--- config.mk ---
export PLATFORM = ihp-sg13g2
export DESIGN_NAME = fetch_decode_queue
export DESIGN_NICKNAME = d
export VERILOG_FILES = /design/src/rtl/fetch_decode_queue.sv
export SDC_FILE = /design/constraint.sdc
export NUM_CORES = 1
export LEC_CHECK = 0
export BUFFER_PORTS_ARGS = -buffer_cell sg13g2_buf_4
export CAP_MARGIN = 20
export CORE_ASPECT_RATIO = 0.7
export CORE_MARGIN = 30
export CORE_UTILIZATION = 52
export CTS_CLUSTER_DIAMETER = 60
export DETAILED_ROUTE_END_ITERATION = 8
export PLACE_DENSITY_LB_ADDON = 0.15
export SYNTH_ARGS = -nofsm -noshare
export SYNTH_HDL_FRONTEND = slang
export SYNTH_SLANG_ARGS = --single-unit
--- constraint.sdc ---
create_clock -name clock -period 1.4 [get_ports clock]
set_input_delay 0.14 -clock clock [delete_from_list [all_inputs] [get_ports clock]]
set_output_delay 0.14 -clock clock [all_outputs]
set_load 0.01 [all_outputs]
--- src/rtl/fetch_decode_queue.sv ---
`default_nettype none
// ============================================================================
//  Module      : fetch_decode_queue
//  Description : Fetch-to-decode instruction queue. DEPTH-entry FIFO holding
//                {instruction, PC+4} pairs with valid/ready handshakes on both
//                sides, a flush that discards every queued word, and
//                pre-split instruction fields on the head entry.
//  Revision    : 1.0 - initial release
// ============================================================================
module fetch_decode_queue #(
    parameter int                   DATA_W = 16,
    parameter int                   DEPTH  = 2,
    parameter logic [DATA_W-1:0]    NOP    = '0
) (
    input  logic                            clock,
    input  logic                            reset_n,
    // fetch side
    input  logic                            in_valid,
    output logic                            in_ready,
    input  logic [DATA_W-1:0]               in_instr,
    input  logic [DATA_W-1:0]               in_pc4,
    // branch-taken discard
    input  logic                            flush,
    // decode side
    output logic                            out_valid,
    input  logic                            out_ready,
    output logic [DATA_W-1:0]               out_instr,
    output logic [DATA_W-1:0]               out_pc4,
    output logic [3:0]                      out_opcode,
    output logic [3:0]                      out_rd,
    output logic [3:0]                      out_rs,
    output logic [3:0]                      out_rt,
    output logic [DATA_W-1:0]               out_imm,
    output logic [$clog2(DEPTH):0]          count
);

    // Pointer and occupancy widths; the occupancy needs one extra bit so
    // that a full queue (count == DEPTH) is representable.
    localparam int                  c_PTR_W    = $clog2(DEPTH);
    localparam int                  c_CNT_W    = c_PTR_W + 1;
    localparam logic [c_PTR_W-1:0]  c_PTR_ONE  = c_PTR_W'(1);
    localparam logic [c_CNT_W-1:0]  c_CNT_ONE  = c_CNT_W'(1);
    localparam logic [c_CNT_W-1:0]  c_CNT_FULL = c_CNT_W'(DEPTH);

    // Entry storage; contents are meaningless until written, so no reset.
    logic [DATA_W-1:0]  r_instr_mem [DEPTH];
    logic [DATA_W-1:0]  r_pc4_mem   [DEPTH];

    logic [c_PTR_W-1:0] r_wr_ptr;
    logic [c_PTR_W-1:0] r_rd_ptr;
    logic [c_CNT_W-1:0] r_count;

    logic               w_in_ready;
    logic               w_out_valid;
    logic               w_push;
    logic               w_pop;
    logic [DATA_W-1:0]  w_head_instr;
    logic [DATA_W-1:0]  w_head_pc4;

    // Handshake qualifiers. A full queue never accepts a word, even when the
    // head is popped in the same cycle: no bypass path from pop to push.
    assign w_in_ready  = (r_count < c_CNT_FULL);
    assign w_out_valid = (r_count != '0);
    assign w_push      = in_valid  & w_in_ready;
    assign w_pop       = w_out_valid & out_ready;

    // Pointer and occupancy bookkeeping. Flush wins over any same-cycle
    // push or pop; pointers wrap naturally because DEPTH is a power of two.
    always_ff @(posedge clock or negedge reset_n) begin
        if (!reset_n) begin
            r_wr_ptr <= '0;
            r_rd_ptr <= '0;
            r_count  <= '0;
        end else if (flush) begin
            r_wr_ptr <= '0;
            r_rd_ptr <= '0;
            r_count  <= '0;
        end else begin
            if (w_push) begin
                r_wr_ptr <= r_wr_ptr + c_PTR_ONE;
            end
            if (w_pop) begin
                r_rd_ptr <= r_rd_ptr + c_PTR_ONE;
            end
            case ({w_push, w_pop})
                2'b10:   r_count <= r_count + c_CNT_ONE;
                2'b01:   r_count <= r_count - c_CNT_ONE;
                default: r_count <= r_count;
            endcase
        end
    end

    // Capture accepted words at the write pointer; a word arriving together
    // with a flush is dropped.
    always_ff @(posedge clock) begin
        if (w_push && !flush) begin
            r_instr_mem[r_wr_ptr] <= in_instr;
            r_pc4_mem[r_wr_ptr]   <= in_pc4;
        end
    end

    // Head selection: the stored entry when valid, otherwise a NOP with a
    // zero PC+4 so that decode sees a harmless instruction while idle.
    always_comb begin
        w_head_instr = NOP;
        w_head_pc4   = '0;
        if (w_out_valid) begin
            w_head_instr = r_instr_mem[r_rd_ptr];
            w_head_pc4   = r_pc4_mem[r_rd_ptr];
        end
    end

    // Pre-split fields are plain slices of the head instruction; the
    // immediate is the low byte sign-extended to the full data width.
    always_comb begin
        out_opcode = w_head_instr[15:12];
        out_rd     = w_head_instr[11:8];
        out_rs     = w_head_instr[7:4];
        out_rt     = w_head_instr[3:0];
        out_imm    = {{(DATA_W-8){w_head_instr[7]}}, w_head_instr[7:0]};
    end

    assign in_ready  = w_in_ready;
    assign out_valid = w_out_valid;
    assign out_instr = w_head_instr;
    assign out_pc4   = w_head_pc4;
    assign count     = r_count;

endmodule
`default_nettype wire
# Yosys cells after proc, flatten, opt, wreduce, memory -nomap -nowiden

Memory sizes are Yosys's and may differ from the RTL's.
Index checks and enable logic that the tools add are counted.

Eq/ne operators: 2
Muxes and demuxes: 10
Add/sub/neg operators: 4
$lt $le $gt $ge: 1
Reduce and logical (&&, ||, !) cells: 6
Bitwise operators: 2

Operators with widths:

| operator                                            | number |
|---|---|
| two-way mux 16 bit                                  | 2 |
| two-way mux 1 bit                                   | 6 |
| nonzero test 2 bit                                  | 3 |
| one-hot mux 2 bit (2 select lines)                  | 1 |
| nonzero test 3 bit                                  | 1 |
| adder 1 bit, second input constant                  | 2 |
| adder 2 x 1 -> 2 bit, second input constant         | 1 |
| AND 1 bit                                           | 2 |
| equality test 2 x 1 -> 1 bit, second input constant | 1 |
| equality test 2 bit, second input constant          | 1 |
| < comparator 2 bit, second input constant           | 1 |
| two-way mux 2 bit                                   | 1 |
| subtractor 2 x 1 -> 2 bit, second input constant    | 1 |
| logical AND 1 bit                                   | 1 |
| zero test 1 bit                                     | 1 |

Input port bits: 37
RAM bits: 64
Memories kept: 2
Output and inout bits: 68
Flip-flop bits (word level): 4
Word-level logic and storage cells: 30

Memories:

| memory      | words | bits a word | rd ports | clocked after Yosys merged registers in | write ports | RTL line | RTL |
|---|---|---|---|---|---|---|---|
| r_instr_mem | 2     | 16          | 1        | 0                                       | 1           | 46       | `logic [DATA_W-1:0] r_instr_mem [DEPTH];` |
| r_pc4_mem   | 2     | 16          | 1        | 0                                       | 1           | 47       | `logic [DATA_W-1:0] r_pc4_mem [DEPTH];` |

# Logic depth before layout (Yosys ltp)

Gate-level depths: netlist of the first run.

Word-level depth: 5
Depth in mapped cells: 5
Depth with buffers taken out: 3

# Least setup slack after synthesis of the first run

OpenSTA, ideal clock, no wires.

Kind: register to output
Start point: register r_rd_ptr
End point: output out_imm[10]
Cell stages (with the launch flop): 6
Setup slack: 0.346 ns
Arrival: 0.914 ns
Path buffers: 3
Cell sequence: dfrbpq_1 buf_1 buf_1 nand2_1 a21oi_1 buf_1

Word-level cells in the longest chain between the ends: 2

Ends and longest elaborated chain:

| element                  | RTL line | RTL |
|---|---|---|
| from (decl)              | 50       | `logic [c_PTR_W-1:0] r_rd_ptr;` |
| from (signal assigned)   | 83       | `r_rd_ptr <= r_rd_ptr + c_PTR_ONE;` |
| memory read (2 x 16 bit) | -        |  |
| two-way mux 16 bit       | 107      | `if (w_out_valid) begin` |
| to (decl)                | 33       | `output logic [DATA_W-1:0] out_imm,` |

No other way between the ends.

# Final worst setup path of the first run

Start point: register r_count[1], in the netlist count[1]
End point: output out_rt[1]

Word-level cells in the longest chain between the ends: 2

Ends and longest elaborated chain:

| element                | RTL line | RTL |
|---|---|---|
| from (decl)            | 51       | `logic [c_CNT_W-1:0] r_count;` |
| from (signal assigned) | 86       | `2'b10: r_count <= r_count + c_CNT_ONE;` |
| from (signal assigned) | 87       | `2'b01: r_count <= r_count - c_CNT_ONE;` |
| from (signal assigned) | 88       | `default: r_count <= r_count;` |
| nonzero test 2 bit     | 63       | `assign w_out_valid = (r_count != '0);` |
| two-way mux 16 bit     | 107      |  |
| to (decl)              | 32       | `output logic [3:0] out_rt,` |

No other way between the ends.

==> results of run 1 <==
## cells by family after synthesis
| kind of cell | Yosys count | synth area share |
|---|---|---|
| AOI/OAI and AO/OA | 36 | 0.0551 |
| xor gates and xnor gates | 2 | 0.00487 |
| buffers and inverters | 51 | 0.0776 |
| DFF | 68 | 0.559 |
| muxes | 65 | 0.198 |
| other | 1 | 0.00122 |
| and+or+nand+nor | 74 | 0.105 |
## final cells by class
type / instances / area (µm²) / area share
Multi-Input combinational cell: 177 / 2200 / 0.249
Timing Repair Buffer: 169 / 2350 / 0.266
Tie cell: 64 / 464 / 0.0527
Inverter: 3 / 16.3 / 0.00185
Clock inverter: 12 / 65.3 / 0.00741
Clock buffer: 17 / 392 / 0.0444
Sequential cell: 68 / 3340 / 0.378
## final timing paths
check | from | endpoint | slack, ns
setup / recovery | count[1] | out_rt[1] | 0.09
hold / removal | out_ready | r_rd_ptr | 0.07
setup reg to reg | count[1] | r_pc4_mem[1][13] | 0.23
hold reg to reg | r_instr_mem[1][5] | r_instr_mem[1][5] | 0.32
max in group asynchronous | reset_n | r_wr_ptr | 1.01
min in group asynchronous | reset_n | count[0] | 0.36
## cells in the final DEF (no fill, tap or decap)
cell type	n
a21oi_1	27
a21oi_2	6
a22oi_1	1
buf_1	13
buf_2	14
buf_4	108
buf_8	16
dfrbpq_1	65
dfrbpq_2	3
dlygate4sd3_1	35
inv_1	15
mux2_1	65
nand2_1	32
nand2b_1	33
nand2b_2	1
nor2_1	3
nor2_2	1
nor2b_1	2
nor3_2	2
o21ai_1	2
tiehi	64
xnor2_1	1
xor2_1	1
## state kept, by name, indices dropped and copies added, names as in the netlist
| signal | flops |
|---|---|
| r_wr_ptr | 1 |
| r_instr_mem | 32 |
| r_pc4_mem | 32 |
| r_rd_ptr | 1 |
| count | 2 |
## per-layer routing
metal / part of all wire / vias up
Metal5: 0 / -
Metal4: 0.0043 / 0
Metal3: 0.47 / 15
Metal2: 0.53 / 1095
Metal1: - / 1372
## power groups by stage
| stage | Clock (mW) | Combinational [mW] | Sequential [mW] |
|---|---|---|---|
| 6_report | 1.44 | 1.05 | 3.46 |
| 5_1_grt | 1.54 | 1.13 | 3.50 |
| 4_1_cts | 1.47 | 1.04 | 3.46 |
| 3_5_place_dp | 0 | 0.965 | 3.49 |
| 3_3_place_gp | 0 | 0.941 | 3.47 |
| 2_1_floorplan | 0 | 0.598 | 3.42 |
## repair_timing
item / CTS / global route
endpoints found under the setup margin: 38 / 54
resized for setup: 4 / 16
endpoints found under the hold margin: 69 / 2
hold buffers: 34 / 1
## tightest hold or removal path: cells and delay by family
| family | cells | cell delay [ns] |
|---|---|---|
| AND/OR/NAND/NOR | 1 | 0.04 |
| buffers and inverters | 1 | 0.07 |
| AO/OA/AOI/OAI | 1 | 0.05 |
| XOR/XNOR | 1 | 0.08 |
## through the flow
stage / TNS [ns] / cell area (µm²)
after floorplan: 0 / 6420
after global placement: 0 / 7720
after detailed placement: 0 / 7720
after CTS: -0.929 / 8750
after global routing: -0.00525 / 8820
final: 0 / 8820
==> metrics.txt, run 1 <==
tap cells=0; Final Cycle Share=0.935; share of cells above drive strength 1=0.296; vias in the first global route=2,706; endpoints failing setup=0; DR pass1 iterations=4; RSZ-0062 raised after global routing=true; Comb power frac=0.176; clock share of power=0.242; CP delay by family, top=buffers and inverters; worst setup margin=roughly 0.091 ns; DR WL Metal4=between 50 and 60 µm; FP Rows=23; critical path buffer and inverter count=3; hold path depth=4; slowest cell on the critical path=dfrbpq_2; Metal3 usage=0.105; Worst Path Max Fanout=7; worst-path cell chain=nor2_2 -> buf_1 -> buf_4 -> a21oi_2 -> buf_4; final WL=13.0 mm; vias per inst=just under 5; clock sink count=68; Post-Place Cells=roughly 450; max-slew violations=0; Fin Clk Skew=0.00462 ns; Worst-path clk slew=0.03 ns; CTS max path bufs=2; Distinct cells, synth=17; Synth warnings=1; LEAKAGE=between 200 and 250 nW; gr busiest metal=Metal2; most frequent cell after synthesis=dfrbpq_1; worst min path class=in -> reg; full die area=28,100 µm²; register area share after synthesis=0.559; total power=a little under 6 mW; fin crit period=about 1.3 ns; CTS tree=done; Worst Path Required=between 1 and 1.5 ns; Finished Layout Cells=510; slowest stage delay, CP=about 0.22 ns; total track usage=0.0622; Yosys reg bits=68; initial antenna violation count=0; I/O Buffers=roughly 100; first-pass GRT wire length=between 15 and 20 mm; reg2reg path depth=4; Post-Syn Area=5960 µm²; Die Y=150 µm; top cell type's share of synthesized area=0.559; Most used DFF post-synth=dfrbpq_1; drc violations=0; # nets final=around 540; pwr dens=roughly 680 nW/µm²; HPWL after DPL=~10 mm; final core utilization=0.795; most frequent cell on the critical path=buf_4; syn avg cell area=around 20 µm²; failing checks=fanout limit; DR iter-0 viols=between 90 and 100; post-synth top area cell=dfrbpq_1; maximum number of pins on one net before global-route repair=17; NetSw=between 1 and 1.5 mW; Mapped Cells=~300; CP Capture Type=primary output; # Max-Cap Violations=0; GP Congestion=0.552; hold_ws=approximately 0.073 ns; drt wl/cell=roughly 25 µm; Slew headroom=0.875; Core ar.=around 11,000 µm²; Flop pwr share=0.581; Stages on worst setup path=5; residual overflow from global routing=0; number of CTS-inserted buffers=17; sw frac=0.190; maximum clock rate=764 MHz; Data arrival, critical path=1.17 ns; Worst Tran Pin Value=roughly 0.31 ns; postcts setup bufs=0; Die Wd=about 190 µm; area grow syn2layout=47.9%; VDD IR-drop max=4050 µV; CTS root buffer=buf_4; grt Metal4 use=0; Metal2 wire length=between 6 and 7 mm; status=finished with violations; via count=~2,500; Worst-Skew Late Latency=between 0.3 and 0.4 ns; synth top area cells=dfrbpq_1 56%, mux2_1 20%, buf_1 5.1%; Final ANT Viol Nets=0; H-tree depth=4; max-fanout violation count=1; n_diodes=0; routing usage on Metal2=0.150; critical setup path kind=reg -> out; WL Metal3=a little over 6 mm; top cells by count, synth=68 x dfrbpq_1, 65 x mux2_1, 42 x buf_1; Int Pwr=~4.8 mW; crit start category=flip-flop; Place WS=between 0.2 and 0.25 ns; initial core utilization=0.537; top-level I/O count=~110; final hold vios=0; number of fillers in the final layout=420
No activity file was read; power rests on OpenSTA's default activity.
==> run 2, diff against run 1 <==
- ABC_AREA: default -> 1
- CORE_UTILIZATION: 52 -> 53
==> run 2 against run 1 <==
Compared with the run above:
- the run still ends with fanout limit unresolved
- largest cell class unchanged
- critical endpoint is now out_imm[13]
- register-to-register slack better by 0.02 ns
- clock skew down 0.0025 ns
- area after synthesis up 0.73%
- final area up 3.0%
- largest power group unchanged
- worst setup slack worse by 0.026 ns
- sequential power up 17%
- combinational power rose to 2.7 times the previous value
- fmax down 2.0%
- non-clock buffer count up 25
- clock-buffer cell count unchanged
==> metrics.txt, run 2 <==
Fin Clk Skew=roughly 0.0021 ns; status=finished with violations; Core ar.=around 11,000 µm²; HPWL after DPL=10.5 mm; worst hold start=flush; Worst Tran Pin Value=approximately 0.19 ns; worst-path cell chain=nor2_2 -> inv_2 -> buf_1 -> o21ai_1 -> a21oi_2 -> buf_2 -> buf_4; area grow syn2layout=51.3%; CP Capture Type=primary output; initial antenna violation count=0; Data arrival, critical path=between 1 and 1.5 ns; via count=3,118; Crit. Startpoint=count[1]; Synth warnings=1; max-fanout violation count=1; Final Cycle Share=0.954; drt wl/cell=roughly 22 µm; Final ANT Viol Nets=0; top cell type's share of synthesized area=0.555; slowest stage delay, CP=0.19 ns; Yosys reg bits=68; worst setup margin=about 0.064 ns; Most used DFF post-synth=dfrbpq_1; hold_ws=between 0.02 and 0.025 ns; # Max-Cap Violations=0; Post-Syn Area=~6000 µm²; Worst-path clk slew=0.03 ns; Slew headroom=0.923; synth top area cells=dfrbpq_1 55%, o21ai_1 15%, nand2_1 8.6%; Reg2Reg Launch Point=count[1]; full die area=about 28,000 µm²; clock sink count=68; drc violations=0; top-level I/O count=between 100 and 150; residual overflow from global routing=0; vias in the first global route=approximately 3,200; total track usage=0.0653; LEAKAGE=~210 nW; Die Y=around 150 µm; share of cells above drive strength 1=0.236; # nets final=between 600 and 700; CTS root buffer=buf_4; Distinct cells, synth=18; CTS max path bufs=2; CTS tree=done; slowest cell on the critical path=dfrbpq_2; endpoints failing setup=0; Die Wd=between 150 and 200 µm; final hold vios=0; Worst Path Max Fanout=6; fin crit period=about 1.3 ns; Worst-Skew Late Latency=about 0.33 ns; number of CTS-inserted buffers=17; FP Rows=23; I/O Buffers=between 100 and 150; Place WS=between 0.1 and 0.15 ns; total power=around 8.4 mW; DR pass1 iterations=4; most frequent cells in the layout=103 x buf_4, 98 x o21ai_1, 80 x inv_1; critical setup path kind=reg -> out; GP Congestion=0.586; tap cells=0; n_diodes=0; crit start category=flip-flop; DR iter-0 viols=158; Mapped Cells=slightly above 400; final instance area=slightly above 9000 µm²; syn avg cell area=around 15 µm²; maximum number of pins on one net before global-route repair=17; initial core utilization=0.545; first-pass GRT wire length=around 21 mm; top cells by count, synth=98 x o21ai_1, 71 x nand2_1, 69 x inv_1; max-slew violations=0; H-tree depth=4; failing checks=fanout limit; register area share after synthesis=0.555; vias per inst=between 4 and 5; critical path buffer and inverter count=4; pwr dens=~920 nW/µm²; most frequent cell after synthesis=o21ai_1; final WL=around 14 mm; Worst Path Required=approximately 1.3 ns; VDD IR-drop max=roughly 15,000 µV; worst min path class=in -> reg; dpl cell area=7850 µm²; leading cell type in the layout, fill and taps excluded=buf_4; CP delay by family, top=buffers and inverters; maximum clock rate=749 MHz; post-synth top area cell=dfrbpq_1
## run 2: cell count changes in the layout (fill, tap and decap cells not counted), moves of 6 or more
cell	before	now
o21ai_1	2	98
inv_1	15	80
buf_8	16	22
nand2_1	32	71
buf_1	13	44
nand2b_1	33	1
mux2_1	65	0
## run 2: repair_timing
item,in CTS,in global routing
setup endpoints to repair,58,62
pin swaps,0,0
hold endpoints to repair,49,4
setup buffers,0,13
hold buffers,30,3
gates resized for setup,20,10
## run 2: routing by layer
metal   GRT usage  up-vias  share of wire  routed length (µm)
Metal5          0        -              0                   0
Metal4          0        0         0.0086                 120
Metal3      0.105       37           0.44                6100
Metal2      0.164     1382           0.56                7770
Metal1          -     1699              -                   -
## run 2: cells by family (layout without fill, tap and decap cells)
group | Yosys count | count (layout) | share of synthesized area
xor gates and xnor gates | 1 | 1 | 0.00242
AOI/OAI and AO/OA | 132 | 132 | 0.199
buffers and inverters | 126 | 293 | 0.141
other | 1 | 64 | 0.00121
DFF | 68 | 68 | 0.555
and+or+nand+nor | 81 | 81 | 0.102
## run 2: worst reg2reg max path: cells and delay by family, from the launching register on
family,cells,stage delay [ns]
DFF,1,0.19
and+or+nand+nor,3,0.25
AOI/OAI and AO/OA,1,0.05
buffers and inverters,3,0.52
## run 2: metrics by stage
stage                     TNS [ns]  std cells  utilization
final                            0        639        0.825
after global routing        -0.384        639        0.825
after CTS                  -0.0362        623        0.808
after detailed placement         0        564        0.713
after global placement           0        564        0.713
after floorplan                  0        472            -
## run 2: worst paths after layout
| check | to | slack, ns | cells past startpoint |
|---|---|---|---|
| worst max-delay path | out_imm[13] | 0.06 | 7 |
| worst min-delay path | r_rd_ptr | 0.02 | 4 |
| worst max register to register | r_pc4_mem[1][14] | 0.25 | 7 |
| worst min register to register | r_instr_mem[1][1] | 0.29 | 2 |
| max in group asynchronous | count[0] | 1.00 | 2 |
| min in group asynchronous | r_rd_ptr | 0.38 | 2 |
## run 2: power by group
part	internal (mW)	switching [mW]
Sequential	3.77	0.288
Combinational	1.44	1.43
Clock	0.886	0.557
## run 2: layout make-up
| type | instances | area (µm²) |
|---|---|---|
| multi-input combinational | 214 | 1880 |
| clock buffer | 17 | 392 |
| tie | 64 | 464 |
| sequential | 68 | 3340 |
| timing repair buffer | 194 | 2560 |
| inverter | 70 | 385 |
| clock inverter | 12 | 65.3 |
| fill | 431 | 1930 |
==> run 3, diff against run 2 <==
- CTS_CLUSTER_DIAMETER: 60 -> default
- RECOVER_POWER: default -> 50
==> run 3 against run 2 <==
Compared with the run above:
- the run still ends with fanout limit unresolved
- non-clock buffer count unchanged
- cell count unchanged
- first-iteration DRC count is 2.5% higher
- die area is the same
- power fell by 0.16%
- via count shrank 0.16%
- sequential share of layout area rose by 0.10 points
- clock power hardly changed
- largest cell class unchanged
==> metrics.txt, run 3 (same netlist as run 2, synthesis figures left out) <==
status=finished with violations; failing checks=fanout limit; leading cell type in the layout, fill and taps excluded=buf_4; pwr dens=slightly above 900 nW/µm²; area grow syn2layout=50.8%; top-level I/O count=between 100 and 150; most frequent cells in the layout=100 x buf_4, 98 x o21ai_1, 80 x inv_1; total power=between 8 and 9 mW; drt wl/cell=around 22 µm; CTS root buffer=buf_4; HPWL after DPL=about 10 mm; GP Congestion=roughly 0.59; drc violations=0; Fin Clk Skew=0.00210 ns; initial antenna violation count=0; Worst Path Required=between 1 and 1.5 ns; Core ar.=approximately 11,000 µm²; critical setup path kind=reg -> out; crit start category=flip-flop; DR iter-0 viols=162; Worst Path Max Fanout=6; Die Y=~150 µm; LEAKAGE=approximately 210 nW; Finished Layout Cells=approximately 640; worst min path class=in -> reg; WL Metal3=just over 6 mm; FP Rows=23; Worst Tran Pin Value=just under 0.2 ns; initial core utilization=0.545; Final ANT Viol Nets=0; final WL=roughly 14 mm; # nets final=666; final core utilization=0.822; final hold vios=0; via count=approximately 3,100; I/O Buffers=around 100; final instance area=approximately 9100 µm²; tap cells=0; VDD IR-drop max=approximately 15,000 µV; DR pass1 iterations=4; number of CTS-inserted buffers=17; Metal2 wire length=a little under 8 mm; n_diodes=0; Post-Place Cells=roughly 560; Worst-path clk slew=about 0.030 ns; fin crit period=roughly 1.3 ns; Data arrival, critical path=roughly 1.2 ns; Max Used Layer=Metal4; hold_ws=between 0.02 and 0.025 ns; residual overflow from global routing=0; share of cells above drive strength 1=0.230; Slew headroom=0.923; max-fanout violation count=1; Die Wd=about 190 µm; Place WS=around 0.14 ns; endpoints failing setup=0; vias in the first global route=around 3,200; CTS max path bufs=2; worst setup margin=roughly 0.066 ns; # Max-Cap Violations=0; max-slew violations=0; clock sink count=68; full die area=27,900 µm²; CP Capture Type=primary output; first-pass GRT wire length=slightly above 20 mm; maximum number of pins on one net before global-route repair=17; CTS tree=done; dpl cell area=7850 µm²; H-tree depth=4; vias per inst=4.87; Final Cycle Share=0.953; Worst-Skew Late Latency=0.33 ns; final setup TNS=0 ns; total track usage=0.0653; maximum clock rate=approximately 750 MHz; DR WL Metal4=139 µm
-- run 3: what timing repair did --
| action | CTS | global route |
|---|---|---|
| setup endpoints to repair | 58 | 62 |
| endpoints found under the hold margin | 49 | 4 |
| setup buffers | 0 | 13 |
| hold buffers | 30 | 3 |
| resized for setup | 20 | 10 |
| gates cloned | 0 | 0 |
-- run 3: power breakdown --
part / internal, mW / switching (mW)
logic: 1.43 / 1.43
registers: 3.77 / 0.288
clock network: 0.886 / 0.558
total: 6.08 / 2.27
-- run 3: layout make-up --
cell class                      count  area [µm²]
Clock buffer                       17         392
Timing Repair Buffer              194        2540
Multi-Input combinational cell    214        1880
Sequential cell                    68        3340
Fill cell                         434        1960
Clock inverter                     12        65.3
Inverter                           70         385
Tie cell                           64         464
-- run 3: worst paths after layout --
check	end	startpoint	depth (start not counted)	slack [ns]
worst max register to register	r_instr_mem[0][2]	count[1]	6	0.19
worst min register to register	r_instr_mem[1][1]	r_instr_mem[1][1]	2	0.29
worst min-delay path	r_rd_ptr	flush	4	0.02
min in group asynchronous	r_rd_ptr	reset_n	2	0.43
max in group asynchronous	count[1]	reset_n	2	0.95
worst max-delay path	out_imm[13]	count[1]	7	0.07
-- run 3: worst max-delay path, stage by stage, from the launching register on --
cell and delay [ns]:
dfrbpq_2 0.19, nor2_2 0.05, inv_2 0.07, buf_1 0.09, o21ai_1 0.07, a21oi_2 0.13, buf_2 0.14, buf_4 0.11
-- run 3: layer usage --
| metal | track usage | vias up |
|---|---|---|
| Metal1 | - | 1699 |
| Metal4 | 0 | 0 |
| Metal2 | 0.164 | 1372 |
| Metal5 | 0 | - |
| Metal3 | 0.105 | 42 |
